**src/rtl/tmds_pkg.sv**
```systemverilog
`default_nettype none
// +---------------------------------------------------------------------------+
// | tmds_pkg: control tokens, disparity counter type and popcount helper      |
// | shared by the TMDS encoder. Rev 1.0                                       |
// +---------------------------------------------------------------------------+
package tmds_pkg;

  localparam logic [9:0] CTRL_TOKEN_00 = 10'h354;
  localparam logic [9:0] CTRL_TOKEN_01 = 10'h0AB;
  localparam logic [9:0] CTRL_TOKEN_10 = 10'h154;
  localparam logic [9:0] CTRL_TOKEN_11 = 10'h2AB;

  localparam int DISP_CNT_W = 5;
  typedef logic signed [DISP_CNT_W-1:0] disp_cnt_t;

  function automatic logic [3:0] popcount8(input logic [7:0] v);
    logic [3:0] n;
    n = '0;
    for (int i = 0; i < 8; i++) begin
      n = n + {3'b000, v[i]};
    end
    return n;
  endfunction

endpackage
`default_nettype wire

```
**src/rtl/tmds_channel_encoder.sv**
```systemverilog
`default_nettype none
// +---------------------------------------------------------------------------+
// | tmds_channel_encoder: one TMDS 8b/10b channel, 3 register stages with its |
// | own running-disparity counter. Monitor taps under TMDS_DISP_MON_EN.       |
// | Rev 1.0                                                                   |
// +---------------------------------------------------------------------------+
module tmds_channel_encoder
  import tmds_pkg::*;
#(
  parameter int CNT_W = 5
) (
  input  logic                    clk,
  input  logic                    reset,
  input  logic [7:0]              d,
  input  logic                    de,
  input  logic                    c1,
  input  logic                    c0,
`ifdef TMDS_DISP_MON_EN
  output logic signed [CNT_W-1:0] cnt,
  output logic                    disp_viol,
`endif
  output logic [9:0]              q
);

  localparam logic signed [CNT_W-1:0] TWO      = CNT_W'(2);
  localparam logic signed [CNT_W-1:0] DISP_MAX = CNT_W'(8);
  localparam logic signed [CNT_W-1:0] DISP_MIN = CNT_W'(-8);

  // stage 1
  logic [7:0] d1_q, d1_d;
  logic [3:0] n1_1_q, n1_1_d;
  logic       de1_q, de1_d, c1_1_q, c1_1_d, c0_1_q, c0_1_d;
  // stage 2
  logic [8:0] qm2_q, qm2_d;
  logic [3:0] n1_2_q, n1_2_d, n0_2_q, n0_2_d;
  logic       de2_q, de2_d, c1_2_q, c1_2_d, c0_2_q, c0_2_d;
  logic       use_xnor;
  // stage 3
  logic [9:0]              q_q, q_d;
  logic signed [CNT_W-1:0] cnt_q, cnt_d;
  logic signed [CNT_W-1:0] n1_s, n0_s;

  always_comb begin
    d1_d   = d;
    n1_1_d = popcount8(d);
    de1_d  = de;
    c1_1_d = c1;
    c0_1_d = c0;
  end

  always_comb begin
    use_xnor = (n1_1_q > 4'd4) || ((n1_1_q == 4'd4) && !d1_q[0]);
    qm2_d    = '0;
    qm2_d[0] = d1_q[0];
    for (int i = 1; i < 8; i++) begin
      qm2_d[i] = use_xnor ? ~(qm2_d[i-1] ^ d1_q[i]) : (qm2_d[i-1] ^ d1_q[i]);
    end
    qm2_d[8] = ~use_xnor;
    n1_2_d   = popcount8(qm2_d[7:0]);
    n0_2_d   = 4'd8 - n1_2_d;
    de2_d    = de1_q;
    c1_2_d   = c1_1_q;
    c0_2_d   = c0_1_q;
  end

  // N1/N0 are unsigned 0..8; widen by value before signed arithmetic
  assign n1_s = CNT_W'(n1_2_q);
  assign n0_s = CNT_W'(n0_2_q);

  always_comb begin
    q_d   = CTRL_TOKEN_00;
    cnt_d = '0;
    if (!de2_q) begin
      case ({c1_2_q, c0_2_q})
        2'b00:   q_d = CTRL_TOKEN_00;
        2'b01:   q_d = CTRL_TOKEN_01;
        2'b10:   q_d = CTRL_TOKEN_10;
        default: q_d = CTRL_TOKEN_11;
      endcase
    end else if ((cnt_q == '0) || (n1_2_q == n0_2_q)) begin
      q_d   = {~qm2_q[8], qm2_q[8], qm2_q[8] ? qm2_q[7:0] : ~qm2_q[7:0]};
      cnt_d = qm2_q[8] ? (cnt_q + (n1_s - n0_s)) : (cnt_q + (n0_s - n1_s));
    end else if ((!cnt_q[CNT_W-1] && (n1_2_q > n0_2_q)) ||
                 ( cnt_q[CNT_W-1] && (n0_2_q > n1_2_q))) begin
      q_d   = {1'b1, qm2_q[8], ~qm2_q[7:0]};
      cnt_d = cnt_q + (qm2_q[8] ? TWO : '0) + (n0_s - n1_s);
    end else begin
      q_d   = {1'b0, qm2_q[8], qm2_q[7:0]};
      cnt_d = cnt_q - (qm2_q[8] ? '0 : TWO) + (n1_s - n0_s);
    end
  end

  always_ff @(posedge clk) begin
    if (reset) begin
      d1_q   <= '0;
      n1_1_q <= '0;
      de1_q  <= 1'b0;
      c1_1_q <= 1'b0;
      c0_1_q <= 1'b0;
      qm2_q  <= '0;
      n1_2_q <= '0;
      n0_2_q <= '0;
      de2_q  <= 1'b0;
      c1_2_q <= 1'b0;
      c0_2_q <= 1'b0;
      q_q    <= CTRL_TOKEN_00;
      cnt_q  <= '0;
    end else begin
      d1_q   <= d1_d;
      n1_1_q <= n1_1_d;
      de1_q  <= de1_d;
      c1_1_q <= c1_1_d;
      c0_1_q <= c0_1_d;
      qm2_q  <= qm2_d;
      n1_2_q <= n1_2_d;
      n0_2_q <= n0_2_d;
      de2_q  <= de2_d;
      c1_2_q <= c1_2_d;
      c0_2_q <= c0_2_d;
      q_q    <= q_d;
      cnt_q  <= cnt_d;
    end
  end

  assign q = q_q;

`ifdef TMDS_DISP_MON_EN
  logic de3_q, de3_d;

  assign de3_d = de2_q;

  always_ff @(posedge clk) begin
    if (reset) begin
      de3_q <= 1'b0;
    end else begin
      de3_q <= de3_d;
    end
  end

  // flags a bad update this cycle; the top level makes it sticky
  always_comb begin
    disp_viol = 1'b0;
    if (de2_q) begin
      disp_viol = (cnt_d > DISP_MAX) || (cnt_d < DISP_MIN) ||
                  (!de3_q && (cnt_q != '0));
    end
  end

  assign cnt = cnt_q;
`endif

endmodule
`default_nettype wire

```
**src/rtl/tmds_encoder_3ch.sv**
```systemverilog
`default_nettype none
// +---------------------------------------------------------------------------+
// | tmds_encoder_3ch: three-channel DVI/TMDS encoder, fixed 3-cycle latency.  |
// | Define TMDS_DISP_MON_EN to add the disp_err / disp_cnt debug outputs.     |
// | Rev 1.0                                                                   |
// +---------------------------------------------------------------------------+
module tmds_encoder_3ch
  import tmds_pkg::*;
#(
  parameter int LATENCY = 3,
  parameter int CNT_W   = 5
) (
  input  logic               clk,
  input  logic               reset,
  input  logic               vde,
  input  logic               hsync,
  input  logic               vsync,
  input  logic [3:0]         ctl,
  input  logic [7:0]         red,
  input  logic [7:0]         green,
  input  logic [7:0]         blue,
`ifdef TMDS_DISP_MON_EN
  output logic               disp_err,
  output logic [3*CNT_W-1:0] disp_cnt,
`endif
  output logic [9:0]         r,
  output logic [9:0]         g,
  output logic [9:0]         b,
  output logic               out_vde
);

  generate
    if (LATENCY != 3) begin : g_bad_latency
      $error("tmds_encoder_3ch: LATENCY must be 3");
    end
    if (CNT_W < $bits(disp_cnt_t)) begin : g_bad_cnt_w
      $error("tmds_encoder_3ch: CNT_W too narrow for the disparity range");
    end
  endgenerate

  logic [2:0] vde_pipe_q, vde_pipe_d;

  assign vde_pipe_d = {vde_pipe_q[1:0], vde};

  always_ff @(posedge clk) begin
    if (reset) begin
      vde_pipe_q <= '0;
    end else begin
      vde_pipe_q <= vde_pipe_d;
    end
  end

  assign out_vde = vde_pipe_q[2];

`ifdef TMDS_DISP_MON_EN
  logic signed [CNT_W-1:0] cnt_r, cnt_g, cnt_b;
  logic                    viol_r, viol_g, viol_b;
  logic                    disp_err_q, disp_err_d;
`endif

  // blue carries HSYNC/VSYNC; green and red carry CTL0..CTL3
  tmds_channel_encoder #(.CNT_W(CNT_W)) u_enc_b (
    .clk       (clk),
    .reset     (reset),
    .d         (blue),
    .de        (vde),
    .c1        (vsync),
    .c0        (hsync),
`ifdef TMDS_DISP_MON_EN
    .cnt       (cnt_b),
    .disp_viol (viol_b),
`endif
    .q         (b)
  );

  tmds_channel_encoder #(.CNT_W(CNT_W)) u_enc_g (
    .clk       (clk),
    .reset     (reset),
    .d         (green),
    .de        (vde),
    .c1        (ctl[1]),
    .c0        (ctl[0]),
`ifdef TMDS_DISP_MON_EN
    .cnt       (cnt_g),
    .disp_viol (viol_g),
`endif
    .q         (g)
  );

  tmds_channel_encoder #(.CNT_W(CNT_W)) u_enc_r (
    .clk       (clk),
    .reset     (reset),
    .d         (red),
    .de        (vde),
    .c1        (ctl[3]),
    .c0        (ctl[2]),
`ifdef TMDS_DISP_MON_EN
    .cnt       (cnt_r),
    .disp_viol (viol_r),
`endif
    .q         (r)
  );

`ifdef TMDS_DISP_MON_EN
  assign disp_err_d = disp_err_q | viol_r | viol_g | viol_b;

  always_ff @(posedge clk) begin
    if (reset) begin
      disp_err_q <= 1'b0;
    end else begin
      disp_err_q <= disp_err_d;
    end
  end

  assign disp_err = disp_err_q;
  assign disp_cnt = {cnt_r, cnt_g, cnt_b};
`endif

endmodule
`default_nettype wire
```
**config.mk**
```make
export PLATFORM = ihp-sg13g2
export DESIGN_NAME = tmds_encoder_3ch
export DESIGN_NICKNAME = d
export VERILOG_FILES = /design/src/rtl/tmds_pkg.sv /design/src/rtl/tmds_channel_encoder.sv /design/src/rtl/tmds_encoder_3ch.sv
export SDC_FILE = /design/constraint.sdc
export NUM_CORES = 1
export LEC_CHECK = 0
export BUFFER_PORTS_ARGS = -buffer_cell sg13g2_buf_2
export CAP_MARGIN = 20
export CORE_UTILIZATION = 56
export CTS_CLUSTER_DIAMETER = 60
export DETAILED_ROUTE_END_ITERATION = 10
export PLACE_DENSITY = 0.78
export SLEW_MARGIN = 10
export SYNTH_ARGS = -nofsm -noshare
export SYNTH_HDL_FRONTEND = slang
export SYNTH_HIERARCHICAL = 1
export SYNTH_SLANG_ARGS = --single-unit
export TNS_END_PERCENT = 1
```
**constraint.sdc**
```tcl
create_clock -name clk -period 1.7 [get_ports clk]
set_clock_uncertainty 0.1 [all_clocks]
set_input_delay 0.085 -clock clk [delete_from_list [all_inputs] [get_ports clk]]
set_output_delay 0.085 -clock clk [all_outputs]
set_load 0.1 [all_outputs]
```
==> results of run 1 <==
[power groups by stage]
stage | logic, mW | registers [mW] | clock network, mW
after detailed placement | 3.49 | 5.14 | 0
after global placement | 3.40 | 5.13 | 0
after floorplan | 2.74 | 5.20 | 0
after global routing | 4.16 | 5.15 | 4.27
after CTS | 3.61 | 5.11 | 4.07
final | 3.78 | 5.12 | 4.03
[final timing paths]
check	startpoint	end	slack (ps)
setup / recovery	u_enc_g/n0_2_q[2]$_SDFF_PP0_	u_enc_g/cnt_q[4]$_SDFF_PP0_	-70
hold / removal	hsync	u_enc_b/c0_1_q$_SDFF_PP0_	150
setup reg to reg	u_enc_g/n0_2_q[2]$_SDFF_PP0_	u_enc_g/cnt_q[4]$_SDFF_PP0_	-70
hold reg to reg	u_enc_b/de1_q$_SDFF_PP0_	u_enc_b/de2_q$_SDFF_PP0_	150
[stage by stage]
| step | power, mW | setup TNS [ps] | instance area, um^2 |
|---|---|---|---|
| floorplan | 7.93 | 0 | 20100 |
| global placement | 8.53 | -203 | 20900 |
| detailed placement | 8.63 | -342 | 20900 |
| CTS | 12.8 | -2.31 | 23300 |
| global route | 13.6 | -1190 | 23500 |
| finish | 12.9 | -65.4 | 23500 |
[routing by layer]
layer,vias up,GRT usage,routed length [um]
Metal4,6,0.00402,1810
Metal5,-,0,33
Metal3,325,0.138,13800
Metal2,4457,0.260,19300
Metal1,5200,-,-
[registers in the layout, indices dropped and copies added, names as in the netlist, 8 cells and up]
signal and cells:
u_enc_r/q 10, u_enc_g/qm2_q 9, u_enc_r/qm2_q 9, u_enc_b/qm2_q 9, u_enc_b/d1_q 8, u_enc_g/d1_q 8
u_enc_b/q 10, u_enc_r/d1_q 8, u_enc_g/q 10
[timing repair]
action,CTS,global route
endpoints found under the setup margin,5,48
cloned,0,0
hold endpoints to repair,51,0
setup buffers,7,11
pin swaps,5,18
gates resized for setup,8,32
hold buffers,43,0
[worst max-delay path, cell delays in order, from the launching register on]
cell and delay, ps:
sg13g2_dfrbpq_1 210, sg13g2_xnor2_1 140, sg13g2_xnor2_1 180, sg13g2_o21ai_1 150, sg13g2_buf_2 130, sg13g2_nand3_1 130
sg13g2_mux2_1 170, sg13g2_nand4_1 120, sg13g2_mux2_1 170, sg13g2_and4_1 150
[area by class of cell]
type                       count  area [um^2]
clock buffer                  49         1500
clock inverter                16         87.1
fill                        1538         9810
inverter                      45          245
multi-input combinational   1026        10900
sequential                   144         7070
tie                          144         1050
timing repair buffer         286         2730
[cells by family (layout without fill, tap and decap cells)]
group | after synthesis | in the layout | synth area share
other cells | 4 | 144 | 0.00152
xor+xnor | 159 | 159 | 0.121
flops | 144 | 144 | 0.370
simple gates | 561 | 561 | 0.267
compound gates | 267 | 267 | 0.141
mux | 39 | 39 | 0.0371
buf+inv | 141 | 396 | 0.0631
[synth_stat cells, types with 4 or more instances]
cell,n
sg13g2_dfrbpq_1,144
sg13g2_nor2_1,123
sg13g2_nor4_2,6
sg13g2_nor3_1,36
sg13g2_nand3b_1,12
sg13g2_and2_1,42
sg13g2_a21o_1,30
sg13g2_a21oi_2,6
sg13g2_nand4_1,15
sg13g2_or3_1,15
sg13g2_buf_4,9
sg13g2_nor4_1,12
sg13g2_buf_1,63
sg13g2_a221oi_1,18
sg13g2_nand3_1,66
sg13g2_nand2_1,78
sg13g2_and4_1,6
sg13g2_nor2b_1,66
sg13g2_a21oi_1,87
sg13g2_mux2_1,39
sg13g2_xor2_1,48
sg13g2_tiehi,4
sg13g2_buf_2,18
sg13g2_o21ai_1,114
sg13g2_a22oi_1,12
sg13g2_xnor2_1,111
sg13g2_and3_1,21
sg13g2_inv_1,45
sg13g2_nand2b_1,39
sg13g2_or2_1,18
==> impl_metrics.ini, run 1 <==
[run_status]
status = finished with violations
violated_checks = max-fanout violations, negative setup slack

[drt]
routedWlPerCell_um = 20.4
mean_number_of_vias_per_cell = 5.84
ant_nets = 0
detailedRoute.firstPassIterationCount = 5
number_of_remaining_drc_errors = 0
drt-total-wl_mm = 34.9
dr.first_iter.drc_count = 780
vias = 9988

[cells_and_area]
layout-drive-gt1-share = 0.105
mostFrequentLayoutCells = 149 x sg13g2_buf_1, 144 x sg13g2_tiehi, 138 x sg13g2_dfrbpq_1
antennaDiodeCount = 0
post-route-util = 0.706
most_frequent_standard_cell_in_the_layout_excluding_fill_and_tap_cells = sg13g2_buf_1
num-nets-final = 1729
final_cell_count_no_fill = 1710
area_delta_synth_final_pct = 23.5

[synth]
postSynth.topFlopCell = sg13g2_dfrbpq_1
syn-cell-area_um2 = 19100
ys_seq_area_frac = 0.370
synth.largest_area_cell = sg13g2_dfrbpq_1
ys.warnings.count = 6
synthTopCellsByArea = sg13g2_dfrbpq_1 37%, sg13g2_xnor2_1 8.4%, sg13g2_o21ai_1 5.4%, sg13g2_nor2_1 4.7%, sg13g2_a21oi_1 4.1%
average_cell_area_after_synthesis_um2 = 14.5
synth_cells = 1315
yosys.cell_types.count = 34
synth_top_area_frac = 0.370
synth.ff_latch_count = 144

[timing]
fanout_violations = 1
achievable-frequency_mhz = 566
fin_hold_ws_ps = 151
hold_viol_final = 0
final_critical_path_setup_slack_ps = -65.4
max_slew_margin = 0.868
timing.final.crit_share = 1.04
count_of_endpoints_failing_setup_in_the_final_report = 1
final-max-slew-violation-count = 0
fin_crit_ps = 1770
timing_worst_slew_pin_value_ps = 330
rsz0062_at_grt = true

[place]
dpl.cell_count = 1584
numPortBuffers = 63
finalWeightedCongestion = 0.509
dp_hpwl_mm = 25.3
pre_cts_slack_ps = -188

[power_and_ir_drop]
power_frac_seq = 0.396
vdd_ir_drop_max_mv = 12.5
power_report.internal_total_mw = 9.50
p_leak_nw = 778
combPwrFrac = 0.293
swShare = 0.266
total_switching_power_mw = 3.44
cellPowerDensity_nw_per_um2 = 549
pwr-share-clk = 0.311

[die]
core_box_area_um2 = 33400
design.die.area_um2 = 48200
core.rowCount = 48
fp.dieW_um = 220
floorplan.io_pins = 64
tap_cells = 0
floorplan.initialDensity = 0.572
floorplan.die.height_um = 220

[global_routing]
grt_use_total = 0.0972
grt_pass1_vias = 9733
grt_start_max_net_pins = 17
number_of_antenna_violations_at_the_first_check_in_global_routing = 0
grt_pass1_wl_mm = 57.8
grt_remaining_overflow = 0

[worst_setup_path]
rr_worst_depth = 9
worst-path-max-fanout = 4
start_to_end_type_of_the_worst_setup_path = reg -> reg
cp.arrival_ps = 1910
worst_ep_required_time_ps = 1850
startpoint_type = flip-flop
crit_path_end_kind = flip-flop

[cts]
clk_transition_reported_paths_ps = 30
ctsRootBufferMaster = sg13g2_buf_8
tritoncts = built
worstSkewPairLatency_ps = 370
cts_max_path_buffers = 3
htree_levels = 5
cts_buffer_count = 49
clock-sinks = 144

[worst_hold_path]
min_path_cells = 3
worstHoldPathType = in -> reg

[job]
max_cap_viol_count = 0
Note: power is estimated with default switching activity, not from simulation.
==> run 2, diff against run 1 <==
- BUFFER_PORTS_ARGS: -buffer_cell sg13g2_buf_2 -> unset
- CORE_UTILIZATION: 56 -> 58
- DONT_BUFFER_PORTS: unset -> 1
- PLACE_DENSITY: 0.78 -> 0.79
==> run 2 against run 1 <==
Against the previous run:
- the flow still finishes with violations (max-fanout violations, negative setup slack)
- total power up 1.2%
- hold slack worse by 120 ps
- sequential cell count unchanged
- sequential share of layout area about the same
- die area down 2.9%
- maximum frequency down 1.8%
- design area about the same
- combinational power down 2%
- via count up 7.2%
- largest cell class unchanged
==> impl_metrics.ini, run 2 (same netlist as run 1, synthesis figures left out) <==
[cells_and_area]
antennaDiodeCount = 0
final_cell_count_no_fill = 1680
fill_cells = 1342
post-route-util = 0.733
area_delta_synth_final_pct = 23.6
num-nets-final = 1699
mostFrequentLayoutCells = 144 x sg13g2_tiehi, 141 x sg13g2_buf_1, 136 x sg13g2_dfrbpq_1
multi_input_area_um2 = 10900
layout-drive-gt1-share = 0.0690
most_frequent_standard_cell_in_the_layout_excluding_fill_and_tap_cells = sg13g2_tiehi
final-seq-area_um2 = 7070

[worst_setup_path]
start_to_end_type_of_the_worst_setup_path = in -> reg
critical_path.max_stage_delay_ps = 410
crit_path_top_delay_cell = sg13g2_dlygate4sd3_1
cp_cell_sequence = nor2_1 -> nor3_1 -> o21ai_1 -> o21ai_1 -> or3_1 -> o21ai_1 -> dlygate4sd3_1 -> a21oi_1 -> dlygate4sd3_1 -> nor2_1
worst_ep_required_time_ps = 1830
worstReg2RegEnd = u_enc_b/n0_2_q[2]$_SDFF_PP0_
crit-reg2reg-launch = u_enc_b/d1_q[4]$_SDFF_PP0_
crit_path_end_kind = flip-flop
rr_worst_depth = 9
worst-path-max-fanout = 6
crit_top_cell = sg13g2_o21ai_1
regToRegSetupSlack_ps = -90
startpoint_type = input port
cp.arrival_ps = 1920

[die]
design.die.area_um2 = 46800
floorplan.io_pins = 64
tap_cells = 0
core_box_area_um2 = 32100
floorplan.initialDensity = 0.593
core.rowCount = 47
fp.dieW_um = 216
floorplan.die.height_um = 216

[place]
dp_hpwl_mm = 24.7
dpl.cell_count = 1503
finalWeightedCongestion = 0.513
numPortBuffers = 0

[cts]
clock-sinks = 144
clk_transition_reported_paths_ps = 30
cts_buffer_count = 49
tritoncts = built
ctsRootBufferMaster = sg13g2_buf_8
htree_levels = 5
cts_max_path_buffers = 3
worstSkewPairLatency_ps = 380

[power_and_ir_drop]
cellPowerDensity_nw_per_um2 = 556
p_leak_nw = 726
p_total_mw = 13.1
vdd_ir_drop_max_mv = 21.1

[timing]
rsz0062_at_grt = true
hold_viol_final = 0
achievable-frequency_mhz = 556
fin_crit_ps = 1800
timing_worst_slew_pin_value_ps = 464
timing.final.crit_share = 1.06
fanout_violations = 1
final-max-slew-violation-count = 0
count_of_endpoints_failing_setup_in_the_final_report = 15
final_critical_path_setup_slack_ps = -98.6
fin_hold_ws_ps = 28.6
max_slew_margin = 0.815
setup_tns_ps = -764

[worst_hold_path]
min_path_cells = 2
worst_hold_path.endpoint = u_enc_r/c0_1_q$_SDFF_PP0_
worstHoldPathType = in -> reg
hp-start = reset

[drt]
drt-total-wl_mm = 42.3
metal4RoutedLength_mm = 4.03
route.top_layer_used = Metal5
wl_metal3_mm = 16.1
ant_nets = 0
mean_number_of_vias_per_cell = 6.38
vias = 10700
routedWlPerCell_um = 25.2
detailedRoute.firstPassIterationCount = 5
dr.first_iter.drc_count = 805
wire_length_the_detailed_router_placed_on_metal2_mm = 22.1
number_of_remaining_drc_errors = 0

[global_routing]
grt_remaining_overflow = 0
grt_pass1_vias = 9808
number_of_antenna_violations_at_the_first_check_in_global_routing = 0
grt_start_max_net_pins = 59
grt_pass1_wl_mm = 62.1
grt_use_total = 0.109

[job]
max_cap_viol_count = 0

[run_status]
violated_checks = max-fanout violations, negative setup slack
status = finished with violations
[run 2: worst max-delay path by stage]
stage | from | endpoint | slack, ps | depth (start not counted)
6_report | red[6] | u_enc_r/n1_1_q[2]$_SDFF_PP0_ | -100 | 10
5_1_grt | u_enc_b/n1_1_q[0]$_SDFF_PP0_ | u_enc_b/n1_2_q[2]$_SDFF_PP0_ | -240 | 10
4_1_cts | u_enc_g/n1_2_q[3]$_SDFF_PP0_ | u_enc_g/cnt_q[4]$_SDFF_PP0_ | -4 | 8
3_5_place_dp | u_enc_r/n0_2_q[2]$_SDFF_PP0_ | u_enc_r/cnt_q[4]$_SDFF_PP0_ | -10 | 9
3_3_place_gp | u_enc_r/n0_2_q[1]$_SDFF_PP0_ | u_enc_r/q[0]$_SDFF_PP0_ | 20 | 10
2_1_floorplan | u_enc_b/n0_2_q[2]$_SDFF_PP0_ | u_enc_b/cnt_q[4]$_SDFF_PP0_ | 20 | 9
[run 2: worst max-delay path, delay by kind of cell]
family | cells | cell delay [ps]
AOI/OAI and AO/OA | 4 | 460
and+or+nand+nor | 4 | 580
buffers and inverters | 2 | 810
[run 2: where the power goes]
part           internal [mW]  switching, mW
Clock                   2.82           1.30
Combinational           1.72           1.98
Sequential              4.97          0.312
[run 2: timing repair]
action,in CTS,in global routing
setup buffers,1,20
setup endpoints to repair,3,56
hold endpoints to repair,98,1
hold buffers,86,1
pin swaps,2,25
resized for setup,0,33
[run 2: area by class of cell]
type	instances	share of cell area
Tie cell	144	0.0444
Clock buffer	49	0.0638
Clock inverter	16	0.00370
Sequential cell	144	0.300
Multi-Input combinational cell	1026	0.461
Timing Repair Buffer	256	0.117
Inverter	45	0.0104
[run 2: through the flow]
step | setup slack (ps) | cell area, um^2
final | -98.6 | 23600
after global routing | -236 | 23600
after CTS | -4.17 | 23200
after detailed placement | -13.5 | 20200
after global placement | 17.9 | 20200
after floorplan | 16.9 | 20100
[run 2: per-layer routing]
metal   up-vias  global-route usage
Metal2     4926               0.302
Metal3      631               0.148
Metal5        -                   0
Metal1     5149                   -
Metal4        6             0.00261
